===== src/rtl/toaplan2_pkg.sv =====
// Shared Toaplan2 video definitions: lock-state encoding, nominal raster timing and
// counter widths used by the capture frontend and its sync supervisor.
package toaplan2_pkg;

  typedef enum logic [1:0] {
    ST_IDLE    = 2'd0,
    ST_ACQUIRE = 2'd1,
    ST_LOCKED  = 2'd2,
    ST_HOLD    = 2'd3
  } tp2_state_e;

  localparam int TP2_H_PIXELS        = 432;
  localparam int TP2_LINES           = 263;
  localparam int TP2_VCLKS_PER_PIXEL = 2;

  localparam int GAP_W   = 12;
  localparam int LINE_W  = 10;
  localparam int BAD_W   = 8;
  localparam int FRAME_W = 22;
  localparam int RUN_W   = 4;

  function automatic logic [12:0] abs_diff(input logic [12:0] a, input logic [12:0] b);
    return (a >= b) ? (a - b) : (b - a);
  endfunction

endpackage


===== src/rtl/toaplan2_sync_meas.sv =====
// CSYNC synchronizer and falling-edge detector, line/frame measurement counters and the
// per-frame good/bad verdict presented combinationally in the frame_change rise cycle.
module toaplan2_sync_meas
  import toaplan2_pkg::*;
#(
  parameter int NOM_LINE_VCLKS = TP2_H_PIXELS * TP2_VCLKS_PER_PIXEL,
  parameter int LINE_TOL       = 8,
  parameter int MIN_LINE_VCLKS = TP2_H_PIXELS,
  parameter int NOM_LINES      = TP2_LINES,
  parameter int LINES_TOL      = 2,
  parameter int MAX_BAD_LINES  = 8,
  parameter int TIMEOUT_VCLKS  = 4095
) (
  input  logic               clk,
  input  logic               rst_n,
  input  logic               csync_i,
  input  logic               frame_change_i,
  input  logic [FRAME_W-1:0] vclks_per_frame_i,
  output logic               fall_o,
  output logic               frame_end_o,
  output logic               frame_good_now_o,
  output logic               timeout_o,
  output logic [GAP_W-1:0]   line_vclks_o,
  output logic [LINE_W-1:0]  lines_per_frame_o,
  output logic [FRAME_W-1:0] frame_vclks_o,
  output logic               frame_good_o
);

  localparam logic [GAP_W-1:0] MIN_LINE = GAP_W'(MIN_LINE_VCLKS);
  localparam logic [GAP_W-1:0] TIMEOUT  = GAP_W'(TIMEOUT_VCLKS);
  localparam logic [12:0]      NOM_LINE = 13'(NOM_LINE_VCLKS);
  localparam logic [12:0]      LTOL     = 13'(LINE_TOL);
  localparam logic [12:0]      NOM_LN   = 13'(NOM_LINES);
  localparam logic [12:0]      LNTOL    = 13'(LINES_TOL);
  localparam logic [BAD_W-1:0] MAX_BAD  = BAD_W'(MAX_BAD_LINES);

  logic               csync_s1_q, csync_s2_q, csync_s3_q;
  logic               fall_q, fall_d;
  logic               fc_prev_q;
  logic [GAP_W-1:0]   gap_q, gap_d;
  logic [LINE_W-1:0]  line_ctr_q, line_ctr_d;
  logic [BAD_W-1:0]   bad_ctr_q, bad_ctr_d;
  logic [GAP_W-1:0]   line_vclks_q, line_vclks_d;
  logic [LINE_W-1:0]  lines_pf_q, lines_pf_d;
  logic [FRAME_W-1:0] frame_vclks_q, frame_vclks_d;
  logic               frame_good_q, frame_good_d;

  logic               fc_rise;
  logic               timeout;
  logic               counted;
  logic               line_bad;
  logic [LINE_W-1:0]  line_inc;
  logic [BAD_W-1:0]   bad_inc;
  logic               good_now;

  always_comb begin
    fall_d   = csync_s3_q & ~csync_s2_q;
    fc_rise  = frame_change_i & ~fc_prev_q;
    timeout  = (gap_q == TIMEOUT);
    counted  = fall_q && (gap_q >= MIN_LINE);
    line_bad = abs_diff({1'b0, gap_q}, NOM_LINE) > LTOL;

    // The line closed by an edge in the frame-end cycle still belongs to the closing frame.
    line_inc = (counted && (line_ctr_q != '1)) ? line_ctr_q + LINE_W'(1) : line_ctr_q;
    bad_inc  = (counted && line_bad && (bad_ctr_q != '1)) ? bad_ctr_q + BAD_W'(1) : bad_ctr_q;
    good_now = (abs_diff({3'b000, line_inc}, NOM_LN) <= LNTOL) && (bad_inc <= MAX_BAD);

    if (fall_q) begin
      gap_d = GAP_W'(1);
    end else if (gap_q != '1) begin
      gap_d = gap_q + GAP_W'(1);
    end else begin
      gap_d = gap_q;
    end

    line_ctr_d    = (fc_rise || timeout) ? '0 : line_inc;
    bad_ctr_d     = (fc_rise || timeout) ? '0 : bad_inc;
    line_vclks_d  = counted ? gap_q : line_vclks_q;
    lines_pf_d    = fc_rise ? line_inc : lines_pf_q;
    frame_vclks_d = fc_rise ? vclks_per_frame_i : frame_vclks_q;
    frame_good_d  = fc_rise && good_now;
  end

  // Synchronizer resets to the idle (high) level so reset release never fakes an edge.
  always_ff @(posedge clk or negedge rst_n) begin
    if (!rst_n) begin
      csync_s1_q    <= 1'b1;
      csync_s2_q    <= 1'b1;
      csync_s3_q    <= 1'b1;
      fall_q        <= 1'b0;
      fc_prev_q     <= 1'b0;
      gap_q         <= '0;
      line_ctr_q    <= '0;
      bad_ctr_q     <= '0;
      line_vclks_q  <= '0;
      lines_pf_q    <= '0;
      frame_vclks_q <= '0;
      frame_good_q  <= 1'b0;
    end else begin
      csync_s1_q    <= csync_i;
      csync_s2_q    <= csync_s1_q;
      csync_s3_q    <= csync_s2_q;
      fall_q        <= fall_d;
      fc_prev_q     <= frame_change_i;
      gap_q         <= gap_d;
      line_ctr_q    <= line_ctr_d;
      bad_ctr_q     <= bad_ctr_d;
      line_vclks_q  <= line_vclks_d;
      lines_pf_q    <= lines_pf_d;
      frame_vclks_q <= frame_vclks_d;
      frame_good_q  <= frame_good_d;
    end
  end

  assign fall_o            = fall_q;
  assign frame_end_o       = fc_rise;
  assign frame_good_now_o  = good_now;
  assign timeout_o         = timeout;
  assign line_vclks_o      = line_vclks_q;
  assign lines_per_frame_o = lines_pf_q;
  assign frame_vclks_o     = frame_vclks_q;
  assign frame_good_o      = frame_good_q;

endmodule


===== src/rtl/toaplan2_sync_ctrl.sv =====
// Toaplan2 sync lock supervisor: runs the IDLE/ACQUIRE/LOCKED/HOLD lock machine on the
// per-frame verdicts from the measurement block and drives the registered mute/lock outputs.
module toaplan2_sync_ctrl
  import toaplan2_pkg::*;
#(
  parameter int NOM_LINE_VCLKS = TP2_H_PIXELS * TP2_VCLKS_PER_PIXEL,
  parameter int LINE_TOL       = 8,
  parameter int MIN_LINE_VCLKS = TP2_H_PIXELS,
  parameter int NOM_LINES      = TP2_LINES,
  parameter int LINES_TOL      = 2,
  parameter int MAX_BAD_LINES  = 8,
  parameter int LOCK_FRAMES    = 4,
  parameter int UNLOCK_FRAMES  = 8,
  parameter int TIMEOUT_VCLKS  = 4095
) (
  input  logic               VCLK_i,
  input  logic               reset_n,
  input  logic               CSYNC_i,
  input  logic               frame_change_i,
  input  logic [FRAME_W-1:0] vclks_per_frame_i,
  output logic               lock_o,
  output logic               mute_o,
  output logic [1:0]         state_o,
  output logic [GAP_W-1:0]   line_vclks_o,
  output logic [LINE_W-1:0]  lines_per_frame_o,
  output logic [FRAME_W-1:0] frame_vclks_o,
  output logic               frame_good_o
);

  localparam logic [RUN_W-1:0] LOCK_LAST = RUN_W'(LOCK_FRAMES - 1);
  localparam logic [RUN_W-1:0] UNLOCK_N  = RUN_W'(UNLOCK_FRAMES);

  logic fall;
  logic frame_end;
  logic frame_good_now;
  logic timeout;

  toaplan2_sync_meas #(
    .NOM_LINE_VCLKS (NOM_LINE_VCLKS),
    .LINE_TOL       (LINE_TOL),
    .MIN_LINE_VCLKS (MIN_LINE_VCLKS),
    .NOM_LINES      (NOM_LINES),
    .LINES_TOL      (LINES_TOL),
    .MAX_BAD_LINES  (MAX_BAD_LINES),
    .TIMEOUT_VCLKS  (TIMEOUT_VCLKS)
  ) u_meas (
    .clk               (VCLK_i),
    .rst_n             (reset_n),
    .csync_i           (CSYNC_i),
    .frame_change_i    (frame_change_i),
    .vclks_per_frame_i (vclks_per_frame_i),
    .fall_o            (fall),
    .frame_end_o       (frame_end),
    .frame_good_now_o  (frame_good_now),
    .timeout_o         (timeout),
    .line_vclks_o      (line_vclks_o),
    .lines_per_frame_o (lines_per_frame_o),
    .frame_vclks_o     (frame_vclks_o),
    .frame_good_o      (frame_good_o)
  );

  tp2_state_e       state_q, state_d;
  logic [RUN_W-1:0] good_run_q, good_run_d;
  logic [RUN_W-1:0] bad_run_q, bad_run_d;
  logic             lock_q, lock_d;
  logic             mute_q, mute_d;

  always_comb begin
    state_d    = state_q;
    good_run_d = good_run_q;
    bad_run_d  = bad_run_q;

    // Loss of CSYNC overrides any frame verdict arriving in the same cycle.
    if (timeout) begin
      state_d    = ST_IDLE;
      good_run_d = '0;
      bad_run_d  = '0;
    end else begin
      case (state_q)
        ST_IDLE: begin
          if (fall) begin
            state_d    = ST_ACQUIRE;
            good_run_d = '0;
          end
        end
        ST_ACQUIRE: begin
          if (frame_end) begin
            if (!frame_good_now) begin
              good_run_d = '0;
            end else if (good_run_q == LOCK_LAST) begin
              state_d    = ST_LOCKED;
              good_run_d = '0;
            end else begin
              good_run_d = good_run_q + RUN_W'(1);
            end
          end
        end
        ST_LOCKED: begin
          if (frame_end && !frame_good_now) begin
            state_d   = ST_HOLD;
            bad_run_d = RUN_W'(1);
          end
        end
        ST_HOLD: begin
          if (frame_end) begin
            if (frame_good_now) begin
              state_d   = ST_LOCKED;
              bad_run_d = '0;
            end else if ((bad_run_q + RUN_W'(1)) == UNLOCK_N) begin
              state_d    = ST_ACQUIRE;
              good_run_d = '0;
              bad_run_d  = '0;
            end else begin
              bad_run_d = bad_run_q + RUN_W'(1);
            end
          end
        end
        default: state_d = ST_IDLE;
      endcase
    end

    lock_d = (state_d == ST_LOCKED) || (state_d == ST_HOLD);
    mute_d = (state_d != ST_LOCKED);
  end

  always_ff @(posedge VCLK_i or negedge reset_n) begin
    if (!reset_n) begin
      state_q    <= ST_IDLE;
      good_run_q <= '0;
      bad_run_q  <= '0;
      lock_q     <= 1'b0;
      mute_q     <= 1'b1;
    end else begin
      state_q    <= state_d;
      good_run_q <= good_run_d;
      bad_run_q  <= bad_run_d;
      lock_q     <= lock_d;
      mute_q     <= mute_d;
    end
  end

  assign lock_o  = lock_q;
  assign mute_o  = mute_q;
  assign state_o = state_q;

endmodule


===== config.mk =====
export PLATFORM = ihp-sg13g2
export DESIGN_NAME = toaplan2_sync_ctrl
export DESIGN_NICKNAME = d
export VERILOG_FILES = /design/src/rtl/toaplan2_pkg.sv /design/src/rtl/toaplan2_sync_meas.sv /design/src/rtl/toaplan2_sync_ctrl.sv
export SDC_FILE = /design/constraint.sdc
export NUM_CORES = 1
export LEC_CHECK = 0
export BUFFER_PORTS_ARGS = -buffer_cell sg13g2_buf_2
export CAP_MARGIN = 20
export CORE_MARGIN = 18
export CORE_UTILIZATION = 30
export DETAILED_ROUTE_END_ITERATION = 10
export HOLD_SLACK_MARGIN = 0.15
export MAX_ROUTING_LAYER = Metal4
export PLACE_DENSITY = 0.44
export SYNTH_ARGS = -nofsm -noshare
export SYNTH_HDL_FRONTEND = slang
export SYNTH_SLANG_ARGS = --single-unit

===== constraint.sdc =====
create_clock -name VCLK_i -period 5.3 [get_ports VCLK_i]
set_input_delay 0.795 -clock VCLK_i [delete_from_list [all_inputs] [get_ports VCLK_i]]
set_output_delay 0.795 -clock VCLK_i [all_outputs]
set_load 0.05 [all_outputs]

==> flow_metrics.py, run 1 <==
metrics = {
    "run_status": {
        "status": "complete, but fails checks",
        "violations": "fanout limit",
    },
    "setup_path": {
        "rrSetupSlack_ns": 2.53,
        "worstPathRequired_ns": 5.46,
        "worstPathMaxFanout": 8,
        "crit_path_end_kind": "flop",
        "critical_path_arrival_ns": 2.93,
        "critPathLaunchType": "flop",
        "critPathKind": "flop to flop",
    },
    "sta": {
        "slew_headroom_pct": 81.9,
        "setup_viol": 0,
        "period_needed_ns": 2.77,
        "clock_skew_ns": 0.00530,
        "period_share_pct": 52.2,
        "tightest_slew_ns": 0.453,
        "tns_ns": 0,
        "fin_hold_ws_ns": 0.198,
        "slew_violations": 0,
        "finalHoldViolCount": 0,
        "rsz0062_at_grt": "no",
        "fanout_violations": 1,
        "max_freq_ghz": 0.361,
    },
    "power": {
        "power_uw": 1770,
        "vdd_ir_drop_max_v": 0.00293,
        "swShare_pct": 17.3,
        "powerDensity_nw_per_um2": 174,
        "pwr-share-seq_pct": 55.6,
        "pwr-share-clk_pct": 37.9,
        "power.switching_uw": 305,
        "leakagePower_uw": 1.27,
        "pwr-share-comb_pct": 6.5,
        "internal_power_uw": 1460,
    },
    "place": {
        "place_area_um2": 9360,
        "gp_congestion": 0.664,
        "dp_hpwl_um": 13800,
        "portBuffers": 74,
        "place_inst": 588,
    },
    "logic_synthesis": {
        "ys.flop_type": "dfrbpq_1",
        "yosys_warnings": 1,
        "synth_area_leaders": "dfrbpq_1 (49%), mux2_1 (6.8%), buf_8 (4.1%), nor2_1 (4.1%), o21ai_1 (3.6%)",
        "yosysUniqueCellTypes": 37,
        "synth_nets": 550,
        "syn_area_um2": 9130,
        "synth.most_common_cell": "dfrbpq_1",
        "synth_top_area_share_pct": 48.8,
        "yosysSeqAreaShare_pct": 48.8,
        "synth_common_cells": "dfrbpq_1 (91), nor2_1 (51), nand2_1 (39)",
        "syn_inst": 524,
        "ys_ff_latch": 91,
        "synth_largest_area_cell": "dfrbpq_1",
        "syn_area_per_cell_um2": 17.4,
    },
    "global_route": {
        "grt_pass1_vias": 4199,
        "grt_max_degree": 17,
        "grt_overflow": 0,
        "antenna_found_initial": 0,
        "grt_pass1_wl_um": 27900,
        "track_usage_pct": 7.55,
    },
    "floorplanning": {
        "rows": 45,
        "die_area_um2": 44300,
        "die_w_um": 210,
        "initial_core_util_pct": 30.8,
        "io_pins": 75,
        "core_area_um2": 29600,
        "taps": 0,
        "die_h_um": 210,
    },
    "hold_path": {
        "hold_class": "flop to flop",
    },
    "detailed_routing": {
        "post-route-drc-count": 0,
        "drtIter0Drc": 184,
        "first_pass_iters": 4,
        "wl_per_cell_um": 28.9,
        "ant_nets": 0,
        "wirelength_um": 17600,
        "vias_per_cell": 6.43,
        "vias": 3920,
    },
    "clock_network": {
        "cts_max_level": 4,
        "insertion_delay_ns": 0.29,
        "postCtsHoldBufs": 0,
        "cts-resized-gates": 0,
        "cts_tree": "built",
        "clock_path_buffers": 2,
        "clk_pin_slew_ns": 0.03,
        "cts_setup_buffers": 0,
        "root_buffer": "buf_8",
        "cts_sinks": 91,
        "cts_buffers": 17,
    },
    "cells_and_area": {
        "antenna_cells": 0,
        "drive_above_1_share_pct": 16.9,
        "final_cells": 610,
        "area_growth_pct": 11.0,
        "design_area_um2": 10100,
        "nets": 633,
    },
    "job": {
        "max-cap-violations": 0,
    },
}
-- power by group through the flow --
stage / sequential, µW / combinational [µW] / clock (µW)
final: 982 / 114 / 669
after global routing: 985 / 122 / 709
after CTS: 982 / 116 / 684
after detailed placement: 988 / 117 / 0
after global placement: 989 / 115 / 0
after floorplan: 1020 / 39.1 / 0
-- routing by layer --
metal | wire length (µm) | global-route usage [%] | vias up | share of wire [%]
Metal1 | - | - | 2037 | -
Metal2 | 9230 | 12.9 | 1832 | 52
Metal3 | 8240 | 9.23 | 51 | 47
Metal4 | 156 | 0 | 0 | 0.88
Metal5 | 0 | - | - | 0
-- state kept, by name (all words and copies together), names as in the netlist --
signal	cells
u_meas.fall_o	1
u_meas.frame_good_o	1
u_meas.line_vclks_o	12
u_meas.fc_prev_q	1
u_meas.line_ctr_q	10
bad_run_q	4
state_o	1
u_meas.frame_vclks_o	22
u_meas.csync_s2_q	1
mute_o	1
u_meas.gap_q	12
u_meas.bad_ctr_q	8
good_run_q	4
u_meas.csync_s3_q	1
u_meas.lines_per_frame_o	10
lock_o	1
u_meas.csync_s1_q	1
-- cell usage in the layout (no fill, tap or decap), types with 14 or more instances in the layout --
cell type | netlist | routed
inv_1 | 24 | 29
mux2_1 | 34 | 34
buf_16 | 2 | 16
buf_2 | 6 | 74
nand3_1 | 22 | 22
nor3_1 | 21 | 21
nor2_1 | 51 | 51
o21ai_1 | 36 | 36
xnor2_1 | 14 | 14
and2_1 | 16 | 16
a21oi_1 | 20 | 20
nand2_1 | 39 | 39
buf_1 | 19 | 36
dfrbpq_1 | 91 | 91
-- worst max-delay path: stages (launching register included) --
cell	delay [ns]
dfrbpq_1	0.23
or3_1	0.18
a22oi_1	0.29
buf_1	0.24
buf_1	0.20
buf_1	0.19
or4_1	0.15
nand2_2	0.13
nand3_1	0.07
nand4_1	0.16
a221oi_1	0.37
and3_2	0.27
nand2b_1	0.08
a221oi_1	0.07
-- through the flow --
step | setup slack (ns) | util (%)
final | 2.53 | 34.2
after CTS | 2.52 | 34.2
after global routing | 2.19 | 34.2
after floorplan | 3.43 | -
after global placement | 2.67 | 31.6
after detailed placement | 2.54 | 31.6
-- path summary, 6_finish.rpt --
path,start,cells past startpoint,to
worst max-delay path,u_meas.gap_q[11],13,bad_run_q[0]
min in group asynchronous,reset_n,1,u_meas.csync_s2_q
worst max register to register,u_meas.gap_q[11],13,bad_run_q[0]
worst min register to register,u_meas.csync_s1_q,0,u_meas.csync_s2_q
worst min-delay path,u_meas.csync_s1_q,0,u_meas.csync_s2_q
max in group asynchronous,reset_n,5,u_meas.bad_ctr_q[5]
-- area by class of cell --
class,instances,area [µm²]
Multi-Input combinational cell,363,3840
Inverter,24,131
Clock inverter,5,27.2
Clock buffer,17,749
Sequential cell,91,4460
Fill cell,1924,19500
Timing Repair Buffer,110,933
-- cell families after synthesis --
kind of cell | Yosys count | share of synthesized area (%)
muxes | 34 | 6.75
xor gates and xnor gates | 21 | 3.34
buffers and inverters | 70 | 9.14
and+or+nand+nor | 227 | 23.0
AOI/OAI and AO/OA | 81 | 8.95
DFF | 91 | 48.8
No activity file was read; power rests on OpenSTA's default activity.
==> run 2, diff against run 1 <==
==> constraint.sdc (replaced) <==
create_clock -name VCLK_i -period 2.8 [get_ports VCLK_i]
set_input_delay 0.42 -clock VCLK_i [delete_from_list [all_inputs] [get_ports VCLK_i]]
set_output_delay 0.42 -clock VCLK_i [all_outputs]
set_load 0.05 [all_outputs]
==> run 2 against run 1 <==
The flow still finishes with violations (fanout limit). Register-to-register slack worse by 2.2 ns. Maximum frequency grew 10%. Die area stayed put. Largest power group unchanged.
==> flow_metrics.py, run 2 (synthesis gave the netlist of run 1 again) <==
metrics = {
    "floorplanning": {
        "taps": 0,
        "die_w_um": 210,
        "initial_core_util_pct": 30.8,
        "die_h_um": 210,
        "die_area_um2": 44300,
        "core_area_um2": 29600,
        "io_pins": 75,
        "rows": 45,
    },
    "sta": {
        "layout_setup_ws_ns": 0.291,
        "max_freq_ghz": 0.399,
        "clock_skew_ns": 0.00521,
        "slew_violations": 0,
        "period_needed_ns": 2.51,
        "fanout_violations": 1,
        "period_share_pct": 89.6,
        "rsz0062_at_grt": "no",
        "finalHoldViolCount": 0,
        "setup_viol": 0,
        "tightest_slew_ns": 0.448,
        "tns_ns": 0,
        "slew_headroom_pct": 82.1,
    },
    "setup_path": {
        "max_stage_delay_ns": 0.34,
        "slowest_stage": "a221oi_1",
        "rrSetupSlack_ns": 0.29,
        "worstPathRequired_ns": 2.97,
        "critPathKind": "flop to flop",
        "critical_path_arrival_ns": 2.68,
        "worstPathMaxFanout": 8,
        "cp_cell_sequence": "or3_1 > a22oi_1 > buf_1 > buf_1 > o21ai_1 > a22oi_1 > or2_1 > a21oi_1 > a221oi_1 > and3_2 > nand2b_1 > a221oi_1",
        "cp_top_family": "compound AO/OA/AOI/OAI gates",
        "critPathBufInv": 2,
        "critPathLaunchType": "flop",
        "crit_path_end_kind": "flop",
    },
    "clock_network": {
        "cts_setup_buffers": 0,
        "postCtsHoldBufs": 0,
        "insertion_delay_ns": 0.30,
        "cts_tree": "built",
        "cts_sinks": 91,
        "clk_pin_slew_ns": 0.03,
        "cts-resized-gates": 0,
        "root_buffer": "buf_8",
        "clock_path_buffers": 2,
        "cts_max_level": 4,
        "cts_buffers": 17,
    },
    "cells_and_area": {
        "design_area_um2": 10200,
        "fin_util_pct": 34.4,
        "antenna_cells": 0,
        "area_growth_pct": 11.6,
        "nets": 641,
        "drive_above_1_share_pct": 16.7,
        "final_cell_mix": "dfrbpq_1 (91), buf_2 (74), nor2_1 (51), buf_1 (44), nand2_1 (39)",
        "largest_reg_flops": 22,
        "fillCellCount": 1939,
        "layout_commonest_cell": "dfrbpq_1",
    },
    "detailed_routing": {
        "drtIter0Drc": 234,
        "wl_metal3_um": 8160,
        "vias": 3988,
        "wl_per_cell_um": 28.9,
        "vias_per_cell": 6.45,
        "drt-metal2-wl_um": 9220,
        "ant_nets": 0,
        "wirelength_um": 17900,
        "first_pass_iters": 4,
        "post-route-drc-count": 0,
        "wl_metal4_um": 497,
    },
    "power": {
        "pwr-share-comb_pct": 6.5,
        "swShare_pct": 17.4,
        "pwr-share-seq_pct": 55.5,
        "pwr-share-clk_pct": 38.0,
        "powerDensity_nw_per_um2": 328,
        "leakagePower_uw": 1.26,
        "internal_power_uw": 2760,
        "power.switching_uw": 582,
        "vdd_ir_drop_max_v": 0.00975,
    },
    "run_status": {
        "status": "complete, but fails checks",
        "violations": "fanout limit",
    },
    "global_route": {
        "grt_overflow": 0,
        "antenna_found_initial": 0,
        "grt_pass1_wl_um": 27900,
        "grt_max_degree": 17,
        "grt_pass1_vias": 4161,
        "track_usage_pct": 7.70,
    },
    "place": {
        "dp_hpwl_um": 14100,
        "place_area_um2": 9420,
        "portBuffers": 74,
        "preCtsSetupSlack_ns": 0.290,
        "gp_congestion": 0.659,
    },
    "job": {
        "max-cap-violations": 0,
    },
    "hold_path": {
        "hold_class": "flop to flop",
    },
}
run 2: path summary, 6_finish.rpt:
check | end | from | cells past startpoint
setup reg to reg | bad_run_q[0] | u_meas.gap_q[11] | 12
max in group asynchronous | mute_o | reset_n | 4
setup / recovery | bad_run_q[0] | u_meas.gap_q[11] | 12
hold reg to reg | u_meas.csync_s2_q | u_meas.csync_s1_q | 0
hold / removal | u_meas.csync_s2_q | u_meas.csync_s1_q | 0
min in group asynchronous | u_meas.line_vclks_o[2] | reset_n | 1
run 2: per-stage QoR:
| step | std cells | hold WS [ns] | total power, µW |
|---|---|---|---|
| floorplan | 524 | 0.184 | 2010 |
| global placement | 596 | 0.185 | 2090 |
| detailed placement | 596 | 0.185 | 2090 |
| CTS | 618 | 0.194 | 3380 |
| global route | 618 | 0.201 | 3450 |
| finish | 618 | 0.193 | 3350 |
run 2: area by class of cell:
| class | count | area [µm²] | area share, % |
|---|---|---|---|
| repair buffers | 118 | 991 | 9.72 |
| inverters | 24 | 131 | 1.28 |
| multi-input cells | 363 | 3840 | 37.7 |
| clock inverters | 5 | 27.2 | 0.267 |
| clock buffers | 17 | 749 | 7.35 |
| flip-flops and latches | 91 | 4460 | 43.7 |
run 2: power groups by stage:
stage	clock network [µW]	registers, µW	logic, µW
floorplan	0	1940	73.9
global placement	0	1870	221
detailed placement	0	1870	222
CTS	1300	1860	221
global route	1350	1860	233
finish	1270	1860	217
run 2: worst reg2reg max path, delay by kind of cell, from the launching register on:
kind | cells | stage delay (ns)
AND/OR/NAND/NOR | 4 | 0.67
buffers and inverters | 2 | 0.35
AO/OA/AOI/OAI | 6 | 1.11
flip-flops | 1 | 0.24
run 2: metal layers:
metal / GRT usage, % / part of all wire [%]
Metal2: 13.6 / 52
Metal3: 9.06 / 46
Metal4: 0.0598 / 2.8
Metal5: - / 0
==> run 3, diff against run 2 <==
--- a/config.mk
+++ b/config.mk
@@ -8,11 +8,12 @@
 export BUFFER_PORTS_ARGS = -buffer_cell sg13g2_buf_2
 export CAP_MARGIN = 20
 export CORE_MARGIN = 18
-export CORE_UTILIZATION = 30
+export CORE_UTILIZATION = 55
 export DETAILED_ROUTE_END_ITERATION = 10
 export HOLD_SLACK_MARGIN = 0.15
 export MAX_ROUTING_LAYER = Metal4
-export PLACE_DENSITY = 0.44
+export PLACE_DENSITY = 0.76
 export SYNTH_ARGS = -nofsm -noshare
 export SYNTH_HDL_FRONTEND = slang
+export SYNTH_HIERARCHICAL = 1
 export SYNTH_SLANG_ARGS = --single-unit
==> run 3 against run 2 <==
The flow still finishes with violations (fanout limit). Die area is 42% lower. Total power is 14% lower. Clock skew is 0.0013 ns lower. Synthesized area is 7.6% lower. Global-route usage is 3.8 points higher. Non-clock buffer count is 2 lower. Synthesized cell count is 8.4% lower. Routed wire length is 15% lower. First-iteration DRC count is 11% higher. Critical path depth is 1 higher. Critical endpoint is now good_run_q[2].
==> flow_metrics.py, run 3 <==
metrics = {
    "clock_network": {
        "cts_setup_buffers": 0,
        "cts_sinks": 91,
        "cts_tree": "built",
        "root_buffer": "buf_4",
        "cts_buffers": 17,
        "insertion_delay_ns": 0.34,
        "cts_max_level": 4,
        "postCtsHoldBufs": 0,
        "cts-resized-gates": 0,
        "clock_path_buffers": 2,
        "clk_pin_slew_ns": 0.03,
    },
    "global_route": {
        "grt_pass1_vias": 3841,
        "grt_use_metal2_pct": 22.2,
        "grt-busiest-layer": "Metal2",
        "grt_max_degree": 17,
        "track_usage_pct": 11.5,
        "use_metal3_pct": 11.8,
        "grt_overflow": 0,
        "use_metal4_pct": 0.462,
        "antenna_found_initial": 0,
        "grt_pass1_wl_um": 24900,
    },
    "detailed_routing": {
        "wirelength_um": 15300,
        "first_pass_iters": 5,
        "vias": 3888,
        "vias_per_cell": 6.50,
        "drtIter0Drc": 259,
        "ant_nets": 0,
        "post-route-drc-count": 0,
        "wl_per_cell_um": 25.5,
    },
    "floorplanning": {
        "die_w_um": 160,
        "initial_core_util_pct": 56.6,
        "taps": 0,
        "die_h_um": 160,
        "core_area_um2": 14900,
        "die_area_um2": 25600,
        "rows": 32,
        "io_pins": 75,
    },
    "setup_path": {
        "crit_path_end_kind": "flop",
        "cp_cell_sequence": "a21o_1 > a22oi_1 > buf_1 > o21ai_1 > a21o_1 > nand3_1 > xor2_1 > or4_1 > nor3_2 > nand2b_1 > nor3_1 > nand4_1 > a21oi_1",
        "critical_path_arrival_ns": 2.67,
        "critPathLaunchType": "flop",
        "critPathKind": "flop to flop",
        "worstPathMaxFanout": 8,
        "critPathBufInv": 1,
        "max_stage_delay_ns": 0.28,
        "slowest_stage": "dfrbpq_1",
        "worstPathRequired_ns": 3.01,
        "cp_top_family": "simple AND/OR/NAND/NOR gates",
        "crit_top_cell": "a21o_1",
    },
    "place": {
        "dp_hpwl_um": 12000,
        "portBuffers": 74,
        "gp_congestion": 0.637,
    },
    "power": {
        "vdd_ir_drop_max_v": 0.00521,
        "power.switching_uw": 508,
        "pwr-share-comb_pct": 8.0,
        "powerDensity_nw_per_um2": 298,
        "leakagePower_uw": 0.390,
        "swShare_pct": 17.7,
        "internal_power_uw": 2360,
        "power_uw": 2860,
        "pwr-share-seq_pct": 65.4,
        "pwr-share-clk_pct": 26.5,
    },
    "sta": {
        "slew_headroom_pct": 86.5,
        "rsz0062_at_grt": "no",
        "period_share_pct": 87.7,
        "max_freq_ghz": 0.407,
        "period_needed_ns": 2.46,
        "finalHoldViolCount": 0,
        "fanout_violations": 1,
        "fin_hold_ws_ns": 0.180,
        "clock_skew_ns": 0.00387,
        "slew_violations": 0,
        "tns_ns": 0,
        "setup_viol": 0,
        "tightest_slew_ns": 0.338,
    },
    "cells_and_area": {
        "final_cell_mix": "dfrbpq_1 (91), buf_2 (74), nor2_1 (59), buf_1 (42), nand2_1 (41)",
        "nets": 621,
        "drive_above_1_share_pct": 16.1,
        "area_growth_pct": 13.8,
        "largest_reg_flops": 22,
        "antenna_cells": 0,
        "layout_commonest_cell": "dfrbpq_1",
    },
    "logic_synthesis": {
        "synth_top_area_share_pct": 52.8,
        "synth.most_common_cell": "dfrbpq_1",
        "syn_inst": 480,
        "synth_area_leaders": "dfrbpq_1 (53%), mux2_1 (6.9%), nor2_1 (5.1%), o21ai_1 (4.3%), nand2_1 (3.5%)",
        "syn_area_per_cell_um2": 17.6,
        "yosysSeqAreaShare_pct": 52.8,
        "syn_area_um2": 8440,
        "yosysUniqueCellTypes": 33,
        "ys.flop_type": "dfrbpq_1",
        "yosys_warnings": 4,
        "ys_ff_latch": 91,
        "synth_largest_area_cell": "dfrbpq_1",
        "synth_nets": 506,
        "synth_common_cells": "dfrbpq_1 (91), nor2_1 (59), nand2_1 (41)",
    },
    "job": {
        "max-cap-violations": 0,
    },
    "run_status": {
        "status": "complete, but fails checks",
        "violations": "fanout limit",
    },
    "hold_path": {
        "hold_class": "input pin to flop",
    },
}
[run 3: cell types whose count changed after synthesis, moves of 4 or more]
cell and change:
a221oi_1 +4, and2_1 -8, buf_1 -9, buf_8 -12, nand3_1 -9, nand3b_1 +5
nor2_1 +8, nor3_1 -5, o21ai_1 +4, or2_1 +4, or4_1 +4
[run 3: routing by layer]
layer,part of all wire [%],routed length [µm],up-vias
Metal5,0,0,-
Metal4,6.0,922,0
Metal3,41,6210,159
Metal2,53,8140,1754
Metal1,-,-,1975
[run 3: power by group through the flow]
stage	combinational (µW)	sequential, µW	clock, µW
detailed placement	232	1890	0
floorplan	72.0	1960	0
finish	231	1870	760
CTS	234	1870	774
global placement	229	1890	0
global route	247	1880	826
[run 3: final cells by class]
type / count / area, µm²
Clock buffer: 17 / 392
Multi-Input combinational cell: 345 / 3620
Inverter: 24 / 131
Sequential cell: 91 / 4460
Clock inverter: 5 / 27.2
Timing Repair Buffer: 116 / 976
Fill cell: 718 / 5320
[run 3: worst reg2reg max path: cells and delay by family, from the launching register on]
| family | cells | stage delay (ns) |
|---|---|---|
| simple gates | 6 | 1.04 |
| flops | 1 | 0.28 |
| xor+xnor | 1 | 0.12 |
| buf+inv | 1 | 0.15 |
| compound gates | 5 | 0.76 |
[run 3: kinds of logic (layout without fill, tap and decap cells)]
group	after synthesis	in the layout	synth area share [%]
simple gates	209	209	22.3
compound gates	83	83	10.1
mux	32	32	6.88
flops	91	91	52.8
xor+xnor	21	21	3.61
buf+inv	44	162	4.36
[run 3: stage by stage]
step                setup WS [ns]  std cells  instance area (µm²)  util [%]
CTS                         0.218        598                 9600      64.3
finish                      0.343        598                 9610      64.4
detailed placement          0.253        576                 9180      61.5
global placement            0.307        576                 9180      61.5
global route               0.0586        598                 9610      64.4
floorplan                   0.674        480                 8440         -
[run 3: final timing paths]
check                           cells past startpoint              start  slack [ns]             endpoint
worst max-delay path                               13    u_meas/gap_q[4]        0.34        good_run_q[2]
worst min-delay path                                1     frame_change_i        0.18     u_meas/fc_prev_q
worst max register to register                     13    u_meas/gap_q[4]        0.34        good_run_q[2]
worst min register to register                      0  u_meas/csync_s1_q        0.20    u_meas/csync_s2_q
max in group asynchronous                           4            reset_n        1.71  u_meas/bad_ctr_q[6]
min in group asynchronous                           1            reset_n        0.33         bad_run_q[0]
